[src/rtl/hazard_scoreboard_pkg.sv]
// Shared types for the hazard scoreboard: register address width and stall-cause encoding.
package hazard_pkg;

  localparam int unsigned REG_ADDR_W = 5;

  typedef enum logic [1:0] {
    CAUSE_NONE   = 2'b00,
    CAUSE_LOAD   = 2'b01,
    CAUSE_MDU    = 2'b10,
    CAUSE_STRUCT = 2'b11
  } cause_t;

  function automatic logic [31:0] sat_inc32(input logic [31:0] v);
    return (&v) ? v : v + 32'd1;
  endfunction

endpackage

[src/rtl/hazard_scoreboard_reg_entry.sv]
// One architectural register's scoreboard entry: load countdown plus MDU-pending flag.
module hazard_reg_entry #(
  parameter int unsigned CNT_W    = 3,
  parameter int unsigned LOAD_LAT = 0
) (
  input  logic clk,
  input  logic rst,
  input  logic load_set,
  input  logic mdu_set,
  input  logic mdu_clr,
  output logic load_busy,
  output logic mdu_busy
);

  logic [CNT_W-1:0] cnt;

  always_ff @(posedge clk) begin
    if (rst) begin
      cnt      <= '0;
      mdu_busy <= 1'b0;
    end else begin
      // A fresh load wins over this cycle's decrement.
      if (load_set) begin
        cnt <= CNT_W'(LOAD_LAT + 1);
      end else if (cnt != '0) begin
        cnt <= cnt - 1'b1;
      end
      if (mdu_set) begin
        mdu_busy <= 1'b1;
      end else if (mdu_clr) begin
        mdu_busy <= 1'b0;
      end
    end
  end

  assign load_busy = (cnt != '0);

endmodule

[src/rtl/hazard_scoreboard.sv]
// Per-register hazard scoreboard beside ID: stalls on load-use, MDU RAW/WAW and MDU structural hazards.
// Optional stall statistics counters are enabled with `define HAZARD_STATS_EN.
module hazard_scoreboard
  import hazard_pkg::*;
#(
  parameter int unsigned NUM_REGS  = 32,
  parameter int unsigned LOAD_LAT  = 0,
  parameter int unsigned MDU_DEPTH = 1,
  parameter int unsigned CNT_W     = 3
) (
  input  logic                             clk,
  input  logic                             rst,
  input  logic                             id_valid,
  input  logic [REG_ADDR_W-1:0]            id_rs1,
  input  logic [REG_ADDR_W-1:0]            id_rs2,
  input  logic                             id_rs1_used,
  input  logic                             id_rs2_used,
  input  logic [REG_ADDR_W-1:0]            id_rd,
  input  logic                             id_reg_write,
  input  logic                             id_is_load,
  input  logic                             id_is_mdu,
  input  logic                             flush,
  input  logic                             mdu_wb_valid,
  input  logic [REG_ADDR_W-1:0]            mdu_wb_rd,
  output logic                             stall,
  output logic                             issue,
  output logic [1:0]                       stall_cause,
  output logic [NUM_REGS-1:0]              busy_vec,
  output logic [$clog2(MDU_DEPTH+1)-1:0]   mdu_pending
`ifdef HAZARD_STATS_EN
  ,
  output logic [31:0]                      stat_load_stalls,
  output logic [31:0]                      stat_mdu_stalls
`endif
);

  localparam int unsigned PEND_W = $clog2(MDU_DEPTH + 1);

  logic [NUM_REGS-1:0] load_busy_vec;
  logic [NUM_REGS-1:0] mdu_busy_vec;
  logic                wr_en;
  logic                wr_load;
  logic                wr_mdu;
  logic                rd_chk;
  logic                haz_load;
  logic                haz_mdu;
  logic                haz_struct;
  logic                wb_hit;
  cause_t              cause;

  assign load_busy_vec[0] = 1'b0;
  assign mdu_busy_vec[0]  = 1'b0;

  assign wr_en   = issue & id_reg_write & (id_rd != '0);
  assign wr_load = wr_en & id_is_load;
  assign wr_mdu  = wr_en & id_is_mdu & ~id_is_load;

  for (genvar r = 1; r < NUM_REGS; r++) begin : g_entry
    hazard_reg_entry #(
      .CNT_W    (CNT_W),
      .LOAD_LAT (LOAD_LAT)
    ) u_entry (
      .clk       (clk),
      .rst       (rst),
      .load_set  (wr_load & (id_rd == REG_ADDR_W'(r))),
      .mdu_set   (wr_mdu & (id_rd == REG_ADDR_W'(r))),
      .mdu_clr   (mdu_wb_valid & (mdu_wb_rd == REG_ADDR_W'(r))),
      .load_busy (load_busy_vec[r]),
      .mdu_busy  (mdu_busy_vec[r])
    );
  end

  assign busy_vec = load_busy_vec | mdu_busy_vec;

  // WAW classifies by the kind of entry pending on id_rd; bit 0 of both vectors is tied low.
  assign rd_chk     = id_reg_write & (id_rd != '0);
  assign haz_load   = (id_rs1_used & load_busy_vec[id_rs1])
                    | (id_rs2_used & load_busy_vec[id_rs2])
                    | (rd_chk      & load_busy_vec[id_rd]);
  assign haz_mdu    = (id_rs1_used & mdu_busy_vec[id_rs1])
                    | (id_rs2_used & mdu_busy_vec[id_rs2])
                    | (rd_chk      & mdu_busy_vec[id_rd]);
  assign haz_struct = id_is_mdu & (mdu_pending == PEND_W'(MDU_DEPTH));

  always_comb begin
    cause = CAUSE_NONE;
    stall = 1'b0;
    issue = 1'b0;
    if (id_valid && !flush) begin
      if (haz_load) begin
        cause = CAUSE_LOAD;
      end else if (haz_mdu) begin
        cause = CAUSE_MDU;
      end else if (haz_struct) begin
        cause = CAUSE_STRUCT;
      end
      stall = (cause != CAUSE_NONE);
      issue = ~stall;
    end
  end

  assign stall_cause = cause;

  // Only a writeback that actually retires a pending entry frees an MDU slot.
  assign wb_hit = mdu_wb_valid & mdu_busy_vec[mdu_wb_rd];

  always_ff @(posedge clk) begin
    if (rst) begin
      mdu_pending <= '0;
    end else if (wr_mdu && !wb_hit) begin
      mdu_pending <= mdu_pending + 1'b1;
    end else if (wb_hit && !wr_mdu) begin
      mdu_pending <= mdu_pending - 1'b1;
    end
  end

`ifdef HAZARD_STATS_EN
  always_ff @(posedge clk) begin
    if (rst) begin
      stat_load_stalls <= '0;
      stat_mdu_stalls  <= '0;
    end else if (stall) begin
      if (cause == CAUSE_LOAD) begin
        stat_load_stalls <= sat_inc32(stat_load_stalls);
      end else begin
        stat_mdu_stalls <= sat_inc32(stat_mdu_stalls);
      end
    end
  end
`endif

endmodule

[config.mk]
export PLATFORM = asap7
export DESIGN_NAME = hazard_scoreboard
export DESIGN_NICKNAME = d
export VERILOG_FILES = /design/src/rtl/hazard_scoreboard_pkg.sv /design/src/rtl/hazard_scoreboard_reg_entry.sv /design/src/rtl/hazard_scoreboard.sv
export SDC_FILE = /design/constraint.sdc
export NUM_CORES = 1
export LEC_CHECK = 0
export BUFFER_PORTS_ARGS = -buffer_cell BUFx4_ASAP7_75t_R
export CORE_MARGIN = 1.2
export CORE_UTILIZATION = 45
export CORNER = WC
export CTS_BUF_LIST = BUFx8_ASAP7_75t_R
export CTS_CLUSTER_DIAMETER = 40
export DETAILED_ROUTE_END_ITERATION = 10
export PLACE_DENSITY = 0.66
export SYNTH_ARGS = -nofsm -noshare
export SYNTH_HDL_FRONTEND = slang
export SYNTH_SLANG_ARGS = --single-unit
[constraint.sdc]
# times in ps, capacitances in fF
create_clock -name clk -period 1120 [get_ports clk]
set_input_delay 56 -clock clk [delete_from_list [all_inputs] [get_ports clk]]
set_output_delay 56 -clock clk [all_outputs]
set_load 1 [all_outputs]
# After elaboration in Yosys (flattened, before gate mapping)

Index checks and enable logic that the tools add are counted.

Bits of input ports: 30
Output and inout port bits: 37
Flip-flop bits (word level): 125

Reductions and logical operators: 133
$lt $le $gt $ge: 4
Bitwise gates (word level): 114
$add $sub $neg: 33
Equality and inequality tests: 62
Mux-type cells: 147

Operators with widths:

| cell                                                                 | count |
|---|---|
| 5-bit == test, second input constant                                 | 32 |
| 1-bit two-way mux                                                    | 135 |
| 2-bit nonzero test                                                   | 64 |
| 1-bit AND                                                            | 107 |
| 3-bit nonzero test                                                   | 31 |
| 3-bit by 1-bit subtractor with 3-bit output, second input constant   | 31 |
| 5-bit by 4-bit == test with 1-bit output, second input constant      | 16 |
| 2-bit OR reduction                                                   | 31 |
| 5-bit by 3-bit == test with 1-bit output, second input constant      | 8 |
| 1-bit binary-select mux with 5-bit select                            | 7 |
| 32-bit bitwise OR                                                    | 1 |
| 5-bit by 6-bit < comparator with 1-bit output, second input constant | 4 |
| 5-bit by 2-bit == test with 1-bit output, second input constant      | 4 |
| 5-bit by 1-bit == test with 1-bit output, second input constant      | 2 |
| 2-bit two-way mux                                                    | 5 |
| 5-bit nonzero test                                                   | 1 |
| 1-bit bitwise OR                                                     | 4 |
| 1-bit logical AND                                                    | 3 |
| 1-bit zero test                                                      | 3 |
| 1-bit inverter                                                       | 2 |
| 1-bit adder, second input constant                                   | 1 |
| 1-bit subtractor, second input constant                              | 1 |

# Depth between registers and ports, before layout

Gate-level depths: netlist of run 1.

Depth after elaboration: 19
Mapped depth: 14
Depth with buffers taken out: 9

# By module

Synthesis of run 1 repeated with hierarchy kept, for this count alone.

Cell total of the unflattened synthesis: 1251
Area total of the unflattened synthesis: 134.092 µm²

By module, submodules not included:

| module            | cells each | area an instance (µm²) | times used |
|---|---|---|---|
| hazard_reg_entry  | 21         | 2.537                  | 31 |
| hazard_scoreboard | 600        | 55.448                 | 1 |

# Worst setup path after synthesis of run 1

No wires, ideal clock.

Path kind: reg2reg
Start: reg g_entry[14].u_entry.cnt[0]
End: reg g_entry[24].u_entry.cnt[0]
Slack: 523.7 ps
Buffers on the path: 3
Stages on the path, launching flop included: 13
Arrival time: 588.0 ps
Data required time: 1111.8 ps
Clock period less this slack: 596.3 ps
Cells stage by stage: DFFHQNx1 > AND3x2 > OR3x1 > OA211x2 > OA211x2 > OA33x2 > OA33x2 > OA21x2 > BUFx6f > BUFx12f > AND4x1 > OA211x2 > BUFx3

Longest elaborated chain between the ends: 16
Elaborated cells on any way between the ends: 23
Those cells by class: mux: 10; bitwise: 10; reduce/logical: 3

Ends and longest elaborated chain:

| element                                                      | RTL line                                         | source |
|---|---|---|
| start: declaration                                           | hazard_scoreboard_reg_entry.sv:15                | `logic [CNT_W-1:0] cnt;` |
| start signal: assignment                                     | hazard_scoreboard_reg_entry.sv:24                | `cnt <= CNT_W'(LOAD_LAT + 1);` |
| start signal: assignment                                     | hazard_scoreboard_reg_entry.sv:26                | `cnt <= cnt - 1'b1;` |
| 3-bit nonzero test *                                         | hazard_scoreboard_reg_entry.sv:36                | `assign load_busy = (cnt != '0);` |
| 1-bit binary-select mux with 5-bit select (on tied branches) | hazard_scoreboard.sv:77, hazard_scoreboard.sv:78 |  |
| 1-bit two-way mux (on tied branches)                         | hazard_scoreboard.sv:77, hazard_scoreboard.sv:78 |  |
| 1-bit AND (on tied branches)                                 | hazard_scoreboard.sv:77, hazard_scoreboard.sv:78 |  |
| 1-bit bitwise OR                                             | hazard_scoreboard.sv:78                          | `\| (id_rs2_used & load_busy_vec[id_rs2])` |
| 1-bit bitwise OR *                                           | hazard_scoreboard.sv:79                          | `\| (rd_chk & load_busy_vec[id_rd]);` |
| 2-bit two-way mux *                                          | hazard_scoreboard.sv:90                          | `if (haz_load) begin` |
| 2-bit two-way mux *                                          | hazard_scoreboard.sv:89                          | `if (id_valid && !flush) begin` |
| 2-bit nonzero test *                                         | hazard_scoreboard.sv:97                          | `stall = (cause != CAUSE_NONE);` |
| 1-bit inverter *                                             | hazard_scoreboard.sv:98                          | `issue = ~stall;` |
| 1-bit two-way mux *                                          | hazard_scoreboard.sv:89                          |  |
| 1-bit AND * (2 in series)                                    | hazard_scoreboard.sv:54                          | `assign wr_en = issue & id_reg_write & (id_rd != '0);` |
| 1-bit AND *                                                  | hazard_scoreboard.sv:55                          | `assign wr_load = wr_en & id_is_load;` |
| 1-bit AND *                                                  | hazard_scoreboard.sv:65                          | `.load_set (wr_load & (id_rd == REG_ADDR_W'(r))),` |
| 1-bit two-way mux or 2-bit nonzero test (tied branches)      | --                                               |  |
| end signal: assignment                                       | hazard_scoreboard_reg_entry.sv:24                |  |
| end signal: assignment                                       | hazard_scoreboard_reg_entry.sv:26                |  |
| end: declaration                                             | hazard_scoreboard_reg_entry.sv:15                |  |

Every way passes the cells marked *; elsewhere a longest branch is shown, timed or not. The select of a mux whose other input is x is not followed.
A chain may end at the register's enable or synchronous reset.

# Worst setup path in the final report of run 1

Start: reg g_entry[9].u_entry.cnt[0]
End: out stall_cause[1]

Longest elaborated chain between the ends: 9
Elaborated cells on any way between the ends: 15
Those cells by class: mux: 9; bitwise: 5; reduce/logical: 1

Ends and longest elaborated chain:

| element                                                      | RTL line                                         | source |
|---|---|---|
| start: declaration                                           | hazard_scoreboard_reg_entry.sv:15                |  |
| start signal: assignment                                     | hazard_scoreboard_reg_entry.sv:24                |  |
| start signal: assignment                                     | hazard_scoreboard_reg_entry.sv:26                |  |
| 3-bit nonzero test *                                         | hazard_scoreboard_reg_entry.sv:36                |  |
| 1-bit binary-select mux with 5-bit select (on tied branches) | hazard_scoreboard.sv:77, hazard_scoreboard.sv:78 |  |
| 1-bit two-way mux (on tied branches)                         | hazard_scoreboard.sv:77, hazard_scoreboard.sv:78 |  |
| 1-bit AND (on tied branches)                                 | hazard_scoreboard.sv:77, hazard_scoreboard.sv:78 |  |
| 1-bit bitwise OR                                             | hazard_scoreboard.sv:78                          |  |
| 1-bit bitwise OR *                                           | hazard_scoreboard.sv:79                          |  |
| 2-bit two-way mux *                                          | hazard_scoreboard.sv:90                          |  |
| 2-bit two-way mux * (2 in series)                            | hazard_scoreboard.sv:89                          |  |
| end: declaration                                             | hazard_scoreboard.sv:27                          | `output logic [1:0] stall_cause,` |

Marks and branches as above.

==> results of run 1 <==
-- power by group through the flow --
stage               clock network (mW)  registers [mW]  logic, mW
floorplan                            0           0.108     0.0279
global placement                     0           0.108     0.0312
detailed placement                   0           0.108     0.0313
CTS                             0.0920           0.105     0.0314
global route                    0.0954           0.105     0.0330
finish                          0.0918           0.105     0.0321
-- worst paths after layout --
| path | endpoint | slack [ps] | cells past startpoint |
|---|---|---|---|
| hold reg to reg | g_entry[24].u_entry.cnt[2] | 86 | 1 |
| setup / recovery | stall_cause[1] | 339 | 9 |
| hold / removal | g_entry[18].u_entry.cnt[2] | 1 | 2 |
| setup reg to reg | g_entry[22].u_entry.mdu_busy | 390 | 9 |
-- metal layers --
layer / global-route usage, % / vias up / wire length [µm]
M7: 0 / - / 0
M3: 21.2 / 831 / 1590
M2: 26.7 / 5424 / 1290
M4: 3.95 / 136 / 448
M1: - / 3696 / -
M5: 3.46 / 2 / 152
M6: 0 / 0 / 3
-- cell families after synthesis --
| kind of cell | Yosys count |
|---|---|
| AND/OR/NAND/NOR | 382 |
| AO/OA/AOI/OAI | 308 |
| other | 1 |
| buffers and inverters | 274 |
| flip-flops | 125 |
| XOR/XNOR | 1 |
-- cells in the final DEF, fill, tap and decap left out, types with 5 or more instances in the layout --
cell type	Yosys	final
NAND3x1	7	7
BUFx4	0	65
NOR2x1	47	47
INVx1	143	146
AOI22x1	7	7
INVx2	3	5
DFFHQNx1	125	125
AO22x2	20	20
BUFx8	0	19
AND4x1	50	50
OR4x1	7	7
AND3x1	93	93
AO221x1	6	6
AND2x2	39	39
OR3x1	41	41
AO22x1	17	17
AOI211x1	9	9
OA21x2	53	53
AOI21x1	37	37
OA211x2	113	113
NAND2x1	86	86
AO21x1	33	33
-- metrics by stage --
stage / hold slack [ps] / util, % / setup WS, ps
2_1_floorplan: 82.3 / - / 524
3_3_place_gp: 84.9 / 45.8 / 343
3_5_place_dp: 85.1 / 45.8 / 333
4_1_cts: 0.227 / 47.3 / 349
5_1_grt: 1.62 / 47.3 / 324
6_report: 1.09 / 47.3 / 339
-- flip-flops by register name, indices dropped and copies added, names as in the netlist --
| signal | count |
|---|---|
| mdu_pending | 1 |
| g_entry.u_entry.mdu_busy | 31 |
| g_entry.u_entry.cnt | 93 |
-- critical path: stages, from the launching register on --
cell and delay, ps:
DFFHQNx1 110, AND3x1 82, INVx1 35, AOI22x1 25, AND5x1 62, AND4x1 47, OA33x2 37, OA21x2 121
AND3x1 68, BUFx4 37
-- cell type report --
type | count | area, µm² | area share, %
clock buffers | 19 | 3.32 | 2.56
well taps | 122 | 3.56 | 2.74
clock inverters | 13 | 0.933 | 0.720
inverters | 146 | 6.47 | 4.99
repair buffers | 66 | 6.72 | 5.19
multi-input cells | 691 | 72.1 | 55.6
flip-flops and latches | 125 | 36.5 | 28.1
tie cells | 1 | 0.0437 | 0.0337
==> key figures, run 1 <==
Route
  – Vias per cell: 8.53
  – Antenna viol nets, final: 0
  – Starting DRC count in detailed routing: 278
  – Final WL: around 3500 µm
  – Drt first pass iters: 4
  – Post-route DRC: 0
  – Avg WL per Cell: roughly 3.0 µm
  – Vias: slightly above 10k

STA
  – Fin Setup TNS: 0 ps
  – Endpoints failing hold: 0
  – Worst-Margin Slew: 248 ps
  – Worst rel slew slack: between 20% and 30%
  – Minimum clock period: between 700 and 800 ps
  – Final setup fails: 0
  – Setup Skew: approximately 6.6 ps
  – RSZ-0062 raised after global routing: false
  – Tcrit/Tclk final: roughly 70%
  – Slew Limit Fails: 0
  – Fmax: ~1300 MHz

Critical path
  – Worst Path Max Fanout: 39
  – Crit Path Category: reg -> out
  – WP data required: about 1100 ps
  – CP Launch Point: g_entry[9].u_entry.cnt[0]
  – CP endpoint kind: primary output
  – Worst EP arrival: between 700 and 800 ps
  – Reg-to-Reg Start: g_entry[9].u_entry.cnt[0]
  – Startpoint types: flip-flop

Power and ir drop
  – Logic pwr share: 14.0%
  – Peak supply drop: slightly below 0.001 V
  – Leak: 1780 nW
  – Switching Share: a little over a quarter
  – Switching power: just over 60 µW
  – Internal power component: between 150 and 200 µW
  – Clock share of power: roughly two fifths
  – Power density cells: around 1800 nW/µm²
  – Total power draw: roughly 230 µW
  – Sequential power share: between 40 and 50%

Synthesis
  – Most frequent cell after synthesis: INVx1
  – Cell taking the most area after synthesis: DFFHQNx1
  – Syn avg cell area: ~0.12 µm²
  – Synth top area cells: DFFHQNx1, OA211x2, AND3x1, NAND2x1, BUFx2
  – Syn_nets: 1,121
  – Largest family of logic cells by synthesized area: compound AO/OA/AOI/OAI gates
  – Mapped Area: around 130 µm²
  – Area share of the largest cell type after synthesis: slightly below 30%
  – Ys async rst share: 0%
  – Simple-Gate Fraction of Synth Area: ~28%
  – Cells after Synth: between 1k and 1.5k
  – Distinct cells, synth: 41
  – Area fraction in compound gates after synthesis: ~29%
  – Xor-xnor portion of the synthesized cell area: 0.128%
  – Top_reg_cell synth: DFFHQNx1
  – Post-synthesis adder-cell area fraction: 0%
  – Yosys reg bits: roughly 130
  – Synth cell count leaders: INVx1, DFFHQNx1, OA211x2, BUFx2, AND3x1
  – Yosys warnings: 1
  – Sequential share of the synthesized area: 29.0%

Floorplanning
  – Ports: 67
  – Die height: 19.1 µm
  – Die area: roughly 360 µm²
  – Die width: about 19 µm
  – Core ar.: around 270 µm²
  – Initial Util: around 46%
  – Row cnt: 61

Clock network
  – Clk Latency, worst-skew pair: roughly 92 ps
  – Clk sink count: between 100 and 150
  – H-tree levels: 4
  – Post-cts gate resize count: 0
  – Clock Pin Slew Worst Setup and Hold Paths: between 20 and 25 ps
  – CTS max path bufs: 2
  – CTS Buf Count: 17
  – Clock root cell: BUFx8
  – CTS tree: built
  – Setup Fix Bufs, Post-CTS: 0
  – Cts hold-fix bufs: 0

Outcome
  – Run status: finished, final reports clean

Final layout
  – Fin area: around 130 µm²
  – Area grow syn2layout: 3.30%
  – Final Net Count: approximately 1.1k
  – Final cell count without fillers: between 1k and 1.5k
  – Antenna cells: 0
  – Share of layout cells above drive strength 1: between 30% and 40%
  – Filler cells: between 1k and 1.5k

Placement
  – Port Buffers: 65
  – Placed Instances: ~1.2k
  – GP Congestion: around 0.64
  – Dpl hpwl: ~2600 µm
  – DP Area: ~130 µm²

Global route
  – Total gr overflow: 0
  – Global-route wire length before repair: 5030 µm
  – Total GRT Usage: a little under an eighth
  – Vias in the first global route: 8,484
  – Largest net degree at the start of global routing: 75

Flow run
  – Maxcap violations: 0

Worst hold path
  – HP Start: rst
  – HP Class: in -> reg
Note: power is estimated with default switching activity, not from simulation.
==> run 2: changes to the inputs <==
--- a/config.mk
+++ b/config.mk
@@ -5,6 +5,7 @@
 export SDC_FILE = /design/constraint.sdc
 export NUM_CORES = 1
 export LEC_CHECK = 0
+export ABC_AREA = 1
 export BUFFER_PORTS_ARGS = -buffer_cell BUFx4_ASAP7_75t_R
 export CORE_MARGIN = 1.2
 export CORE_UTILIZATION = 45
@@ -12,7 +13,7 @@
 export CTS_BUF_LIST = BUFx8_ASAP7_75t_R
 export CTS_CLUSTER_DIAMETER = 40
 export DETAILED_ROUTE_END_ITERATION = 10
-export PLACE_DENSITY = 0.66
+export PLACE_DENSITY = 0.68
 export SYNTH_ARGS = -nofsm -noshare
 export SYNTH_HDL_FRONTEND = slang
 export SYNTH_SLANG_ARGS = --single-unit
==> constraint.sdc (replaced) <==
# times in ps, capacitances in fF
create_clock -name clk -period 705 [get_ports clk]
set_input_delay 35.25 -clock clk [delete_from_list [all_inputs] [get_ports clk]]
set_output_delay 35.25 -clock clk [all_outputs]
set_load 1 [all_outputs]
==> run 2 against run 1 <==
Sequential power increased by 75%. Wire length is 9.0% higher. Synthesized area up 20%. Sequential share of layout area shrank 5.5 points. Die area grew 17%. Global-route usage decreased by 0.43 points. Highest routed layer is now M5. Utilization rose by 1.6 points. Combinational power grew to 3.9 times the previous value. Sequential cell count did not move. Register-to-register slack worse by 350 ps. Count of clock-buffer cells in the layout is 3 higher. Critical path depth up 6.
==> key figures, run 2 <==
Synthesis
  – Yosys warnings: 1
  – Syn avg cell area: 0.112 µm²
  – Cells after Synth: about 1.3k
  – Area share of the largest cell type after synthesis: about 24%
  – Sequential share of the synthesized area: about a quarter
  – Cell taking the most area after synthesis: DFFHQNx1
  – Top_reg_cell synth: DFFHQNx1
  – Ys async rst share: 0%
  – Mapped Area: about 150 µm²
  – Yosys reg bits: 125
  – Distinct cells, synth: 36
  – Most frequent cell after synthesis: NAND2x1
  – Synth cell count leaders: NAND2x1, INVx1, NOR2x1, AOI21x1, DFFHQNx1
  – Synth top area cells: DFFHQNx1, NAND2x1, AOI21x1, NOR2x1, OAI21x1
  – Syn_nets: around 1.4k

Power and ir drop
  – Peak supply drop: between 0.001 and 0.0015 V
  – Leak: about 1900 nW
  – Power density cells: between 2000 and 3000 nW/µm²
  – Total power draw: about 460 µW

Final layout
  – Fin area: 161 µm²
  – Commonest non-fill, non-tap cell in the layout: NAND2x1
  – Final Net Count: about 1.4k
  – Registers with the most flip-flops: g_entry.u_entry.cnt x93, g_entry.u_entry.mdu_busy x31, mdu_pending x1
  – Antenna cells: 0
  – Most frequent cells in the layout: NAND2x1, INVx1, NOR2x1, AOI21x1, DFFHQNx1
  – Number of flip-flops in the largest register: 93
  – Top reg by flops: g_entry.u_entry.cnt
  – Share of layout cells above drive strength 1: 17.4%
  – Area grow syn2layout: 7.04%

Placement
  – Port Buffers: 65
  – Pre-CTS setup slack: between 30 and 40 ps
  – Dpl hpwl: 2950 µm
  – GP Congestion: slightly above 0.6
  – DP Area: around 160 µm²

STA
  – Worst setup margin: between 30 and 40 ps
  – Fin Hold WS: around 25 ps
  – Slew Limit Fails: 0
  – Minimum clock period: between 600 and 700 ps
  – Fmax: 1490 MHz
  – Worst rel slew slack: between 30% and 40%
  – Final setup fails: 0
  – RSZ-0062 raised after global routing: false
  – Fin Setup TNS: 0 ps
  – Setup Skew: just over 9 ps
  – Endpoints failing hold: 0
  – Worst-Margin Slew: 210 ps
  – Tcrit/Tclk final: 95.0%

Critical path
  – Crit Path Category: reg -> reg
  – CP endpoint kind: flip-flop
  – FF-to-FF End: mdu_pending
  – Worst r2r path cells: 15
  – Startpoint types: flip-flop
  – Crit path cell chain: NAND2x1 > NOR2x1 > INVx1 > AOI22x1 > NAND2x1 > NOR2x1 > NAND2x1 > NOR2x1 > NOR2x1 > NOR3x1 > NAND3x2 > NOR3x2 > BUFx5 > AND2x2 > NOR2x1
  – Worst path slowest cell: DFFHQNx1
  – Slowest cell delay on critical path: just over 90 ps
  – CP Launch Point: g_entry[22].u_entry.cnt[0]
  – Worst Path Max Fanout: 20
  – WP data required: between 700 and 800 ps
  – Largest delay share family, worst path: simple AND/OR/NAND/NOR gates
  – Buf/Inv on CP: 2
  – Critical path depth in cells: 15
  – R2R Setup Slk: 35 ps
  – Worst EP arrival: 739 ps
  – CP Capture Point: mdu_pending
  – Reg-to-Reg Start: g_entry[22].u_entry.cnt[0]
  – Crit path top cell by count: NOR2x1

Worst hold path
  – HP Class: in -> reg
  – Hold Path Depth: 2

Route
  – Vias per cell: 7.50
  – Vias: between 10k and 15k
  – Drt first pass iters: 4
  – Avg WL per Cell: around 2.5 µm
  – Antenna viol nets, final: 0
  – Final WL: ~3800 µm
  – Post-route DRC: 0
  – Starting DRC count in detailed routing: around 200

Clock network
  – Post-cts gate resize count: 0
  – CTS tree: built
  – Setup Fix Bufs, Post-CTS: 0
  – Clock root cell: BUFx8
  – CTS max path bufs: 2
  – Clk Latency, worst-skew pair: 94 ps
  – Clock Pin Slew Worst Setup and Hold Paths: between 20 and 25 ps
  – CTS Buf Count: 17
  – H-tree levels: 4
  – Cts hold-fix bufs: 0
  – Clk sink count: 125

Floorplanning
  – Die height: between 20 and 25 µm
  – Row cnt: 67
  – Die area: 427 µm²
  – Initial Util: a little under half
  – Core ar.: around 330 µm²
  – Die width: just over 20 µm
  – Ports: 67

Global route
  – Vias in the first global route: a little over 10k
  – Global-route wire length before repair: around 5800 µm
  – Total GRT Usage: a little over a tenth
  – Total gr overflow: 0
  – Largest net degree at the start of global routing: 33

Outcome
  – Run status: finished, final reports clean

Flow run
  – Maxcap violations: 0
run 2: where the power goes:
part,switching (mW),leakage [nW],internal (mW)
clock,0.0622,79.3,0.0848
combinational,0.0799,1520,0.0446
sequential,0.00695,317,0.177
total,0.149,1920,0.307
run 2: per-layer routing:
| layer | global-route usage, % | wire, µm |
|---|---|---|
| M2 | 25.8 | 1470 |
| M6 | 0 | 0 |
| M7 | 0 | 0 |
| M5 | 2.35 | 75 |
| M4 | 3.37 | 440 |
| M3 | 21.3 | 1810 |
run 2: metrics by stage:
stage	cells	utilization [%]
global route	1513	48.9
finish	1513	48.9
detailed placement	1483	47.5
floorplan	1336	-
global placement	1483	47.5
CTS	1513	48.9
run 2: worst min-delay path by stage:
stage,slack (ps),startpoint,endpoint
after CTS,18,rst,g_entry[1].u_entry.mdu_busy
after global routing,21,rst,g_entry[19].u_entry.mdu_busy
after floorplan,60,rst,g_entry[23].u_entry.mdu_busy
after global placement,105,g_entry[27].u_entry.cnt[0],g_entry[27].u_entry.cnt[0]
after detailed placement,106,g_entry[1].u_entry.cnt[0],g_entry[1].u_entry.cnt[0]
final,25,rst,g_entry[19].u_entry.mdu_busy
run 2: layout make-up:
type                       instances  area, µm²
clock buffer                      22       3.85
inverter                         194       8.76
clock inverter                     8      0.510
sequential                       125       36.5
timing repair buffer              82       8.30
multi-input combinational        947       99.1
tie                                1     0.0437
fill                            1773        168
tap                              134       3.91
run 2: cell families (layout without fill, tap and decap cells):
| kind of cell | after synthesis | in the layout | share of synthesized area [%] |
|---|---|---|---|
| other | 1 | 1 | 0.0291 |
| and+or+nand+nor | 570 | 570 | 37.3 |
| AOI/OAI and AO/OA | 372 | 372 | 28.1 |
| xor gates and xnor gates | 5 | 5 | 0.534 |
| DFF | 125 | 125 | 24.3 |
| buffers and inverters | 263 | 306 | 9.81 |
==> run 3: changes to the inputs <==
--- a/config.mk
+++ b/config.mk
@@ -13,7 +13,7 @@
 export CTS_BUF_LIST = BUFx8_ASAP7_75t_R
 export CTS_CLUSTER_DIAMETER = 40
 export DETAILED_ROUTE_END_ITERATION = 10
-export PLACE_DENSITY = 0.68
+export PLACE_DENSITY = 0.66
 export SYNTH_ARGS = -nofsm -noshare
 export SYNTH_HDL_FRONTEND = slang
 export SYNTH_SLANG_ARGS = --single-unit
==> constraint.sdc (replaced) <==
# times in ps, capacitances in fF
create_clock -name clk -period 713 [get_ports clk]
set_input_delay 35.65 -clock clk [delete_from_list [all_inputs] [get_ports clk]]
set_output_delay 35.65 -clock clk [all_outputs]
set_load 1 [all_outputs]
==> run 3 against run 2 <==
Clock power hardly changed. Register-to-register slack better by 17 ps. Count of clock-buffer cells in the layout is 4 lower. First-iteration DRC count is 29% lower. Highest routed layer unchanged. Die area stayed put. Critical path depth is 1 lower. Sequential power hardly changed. Hold slack worse by 0.31 ps. Combinational power hardly changed. Largest power group unchanged. Utilization is 0.080 points higher.
==> key figures, run 3 (same netlist as run 2, synthesis figures left out) <==
Floorplanning
  – Row cnt: 67
  – Die area: 427 µm²
  – Initial Util: 45.7%
  – Core ar.: 329 µm²
  – Die height: 20.7 µm
  – Ports: between 60 and 70
  – Die width: roughly 21 µm

Placement
  – DP Area: about 160 µm²
  – Dpl hpwl: roughly 3000 µm
  – Pre-CTS setup slack: around 27 ps
  – GP Congestion: roughly 0.62
  – Port Buffers: 65

STA
  – Worst-Margin Slew: 238 ps
  – Endpoints failing hold: 0
  – RSZ-0062 raised after global routing: false
  – Slew Limit Fails: 0
  – Fin Setup TNS: 0 ps
  – Tcrit/Tclk final: slightly above 90%
  – Worst setup margin: 52.5 ps
  – Final setup fails: 0
  – Fmax: about 1500 MHz
  – Minimum clock period: between 600 and 700 ps
  – Setup Skew: slightly below 10 ps
  – Worst rel slew slack: about a quarter

Clock network
  – Clk Latency, worst-skew pair: approximately 96 ps
  – Cts hold-fix bufs: 0
  – Post-cts gate resize count: 0
  – CTS max path bufs: 2
  – Clock root cell: BUFx8
  – H-tree levels: 4
  – Clock Pin Slew Worst Setup and Hold Paths: 24 ps
  – Setup Fix Bufs, Post-CTS: 0
  – CTS Buf Count: 17
  – Clk sink count: ~130
  – CTS tree: built

Critical path
  – Largest delay share family, worst path: simple AND/OR/NAND/NOR gates
  – CP endpoint kind: flip-flop
  – Worst EP arrival: about 730 ps
  – WP data required: roughly 800 ps
  – Slowest cell delay on critical path: just over 90 ps
  – Worst r2r path cells: 14
  – Worst path slowest cell: DFFHQNx1
  – Startpoint types: flip-flop
  – Worst Path Max Fanout: 16
  – Crit Path Category: reg -> reg
  – Reg-to-Reg Start: g_entry[11].u_entry.cnt[0]
  – R2R Setup Slk: roughly 52 ps
  – FF-to-FF End: g_entry[20].u_entry.cnt[1]
  – Crit path cell chain: NAND2x1 > NOR2x1 > OAI22x1 > NOR2x1 > NAND2x1 > INVx1 > AOI21x1 > NAND2x1 > NAND3x2 > NOR3x2 > NAND3x2 > BUFx3 > OAI21x1 > NOR2x1
  – Buf/Inv on CP: 2

Route
  – M3 WL: 1800 µm
  – Wire length on M4: 457 µm
  – Vias per cell: 7.39
  – Starting DRC count in detailed routing: 139
  – Antenna viol nets, final: 0
  – Wl on M2: roughly 1500 µm
  – Vias: roughly 11k
  – Top sig layer: M5
  – Final WL: a little under 4000 µm
  – Drt first pass iters: 4
  – Post-route DRC: 0
  – Avg WL per Cell: 2.54 µm

Worst hold path
  – Worst Hold Path EP: g_entry[19].u_entry.mdu_busy
  – HP Class: in -> reg
  – HP Start: rst
  – Hold Path Depth: 2

Global route
  – Total GRT Usage: a little over a tenth
  – Global-route wire length before repair: between 5000 and 6000 µm
  – Total gr overflow: 0
  – Vias in the first global route: between 10k and 15k
  – Largest net degree at the start of global routing: 38

Final layout
  – Share of layout cells above drive strength 1: between 15 and 20%
  – Top reg by flops: g_entry.u_entry.cnt
  – Number of flip-flops in the largest register: 93
  – Register Area: 36.5 µm²
  – Area grow syn2layout: 7.22%
  – Fin area: ~160 µm²
  – Most frequent cells in the layout: NAND2x1, INVx1, NOR2x1, AOI21x1, DFFHQNx1
  – Commonest non-fill, non-tap cell in the layout: NAND2x1
  – Registers with the most flip-flops: g_entry.u_entry.cnt x93, g_entry.u_entry.mdu_busy x31, mdu_pending x1
  – Final Net Count: around 1.4k
  – Final core utilization: 48.9%
  – Filler cells: roughly 1.8k
  – Antenna cells: 0
  – Multi-input logic area: a little under 100 µm²

Outcome
  – Run status: finished, final reports clean

Flow run
  – Maxcap violations: 0

Power and ir drop
  – Peak supply drop: 0.00115 V
  – Power density cells: 2810 nW/µm²
  – Leak: 1910 nW
-- run 3: where the power goes --
part           total [mW]  internal, mW  switching [mW]
clock               0.146        0.0738          0.0717
combinational       0.125        0.0444          0.0795
sequential          0.182         0.175         0.00683
total               0.453         0.293           0.158
-- run 3: through the flow --
step	total power, mW	hold WS, ps	std cells
finish	0.453	24.4	1519
global placement	0.312	104	1487
detailed placement	0.313	106	1487
global route	0.466	20.9	1519
CTS	0.454	20.4	1519
floorplan	0.282	59.9	1336
-- run 3: metal layers --
layer,vias to the layer above,GRT usage [%]
M1,4334,-
M2,6109,26.2
M3,707,21.1
M4,75,3.50
M5,0,2.47
M6,0,0
M7,-,0
-- run 3: layout make-up --
class | count | share of cell area (%)
inverters | 194 | 5.44
clock inverters | 14 | 0.851
repair buffers | 86 | 5.21
flip-flops and latches | 125 | 22.6
clock buffers | 18 | 1.95
multi-input cells | 947 | 61.5
well taps | 134 | 2.42
tie cells | 1 | 0.0271
-- run 3: how the worst max path moves through the flow --
stage,to,slack [ps],start,depth (start not counted)
CTS,g_entry[20].u_entry.cnt[1],52,g_entry[11].u_entry.cnt[0],14
detailed placement,g_entry[1].u_entry.mdu_busy,27,id_rs1[0],15
floorplan,g_entry[19].u_entry.cnt[1],158,g_entry[17].u_entry.cnt[0],15
global placement,g_entry[16].u_entry.mdu_busy,37,id_rs1[0],15
global route,g_entry[20].u_entry.cnt[1],16,g_entry[11].u_entry.cnt[0],14
finish,g_entry[20].u_entry.cnt[1],52,g_entry[11].u_entry.cnt[0],14
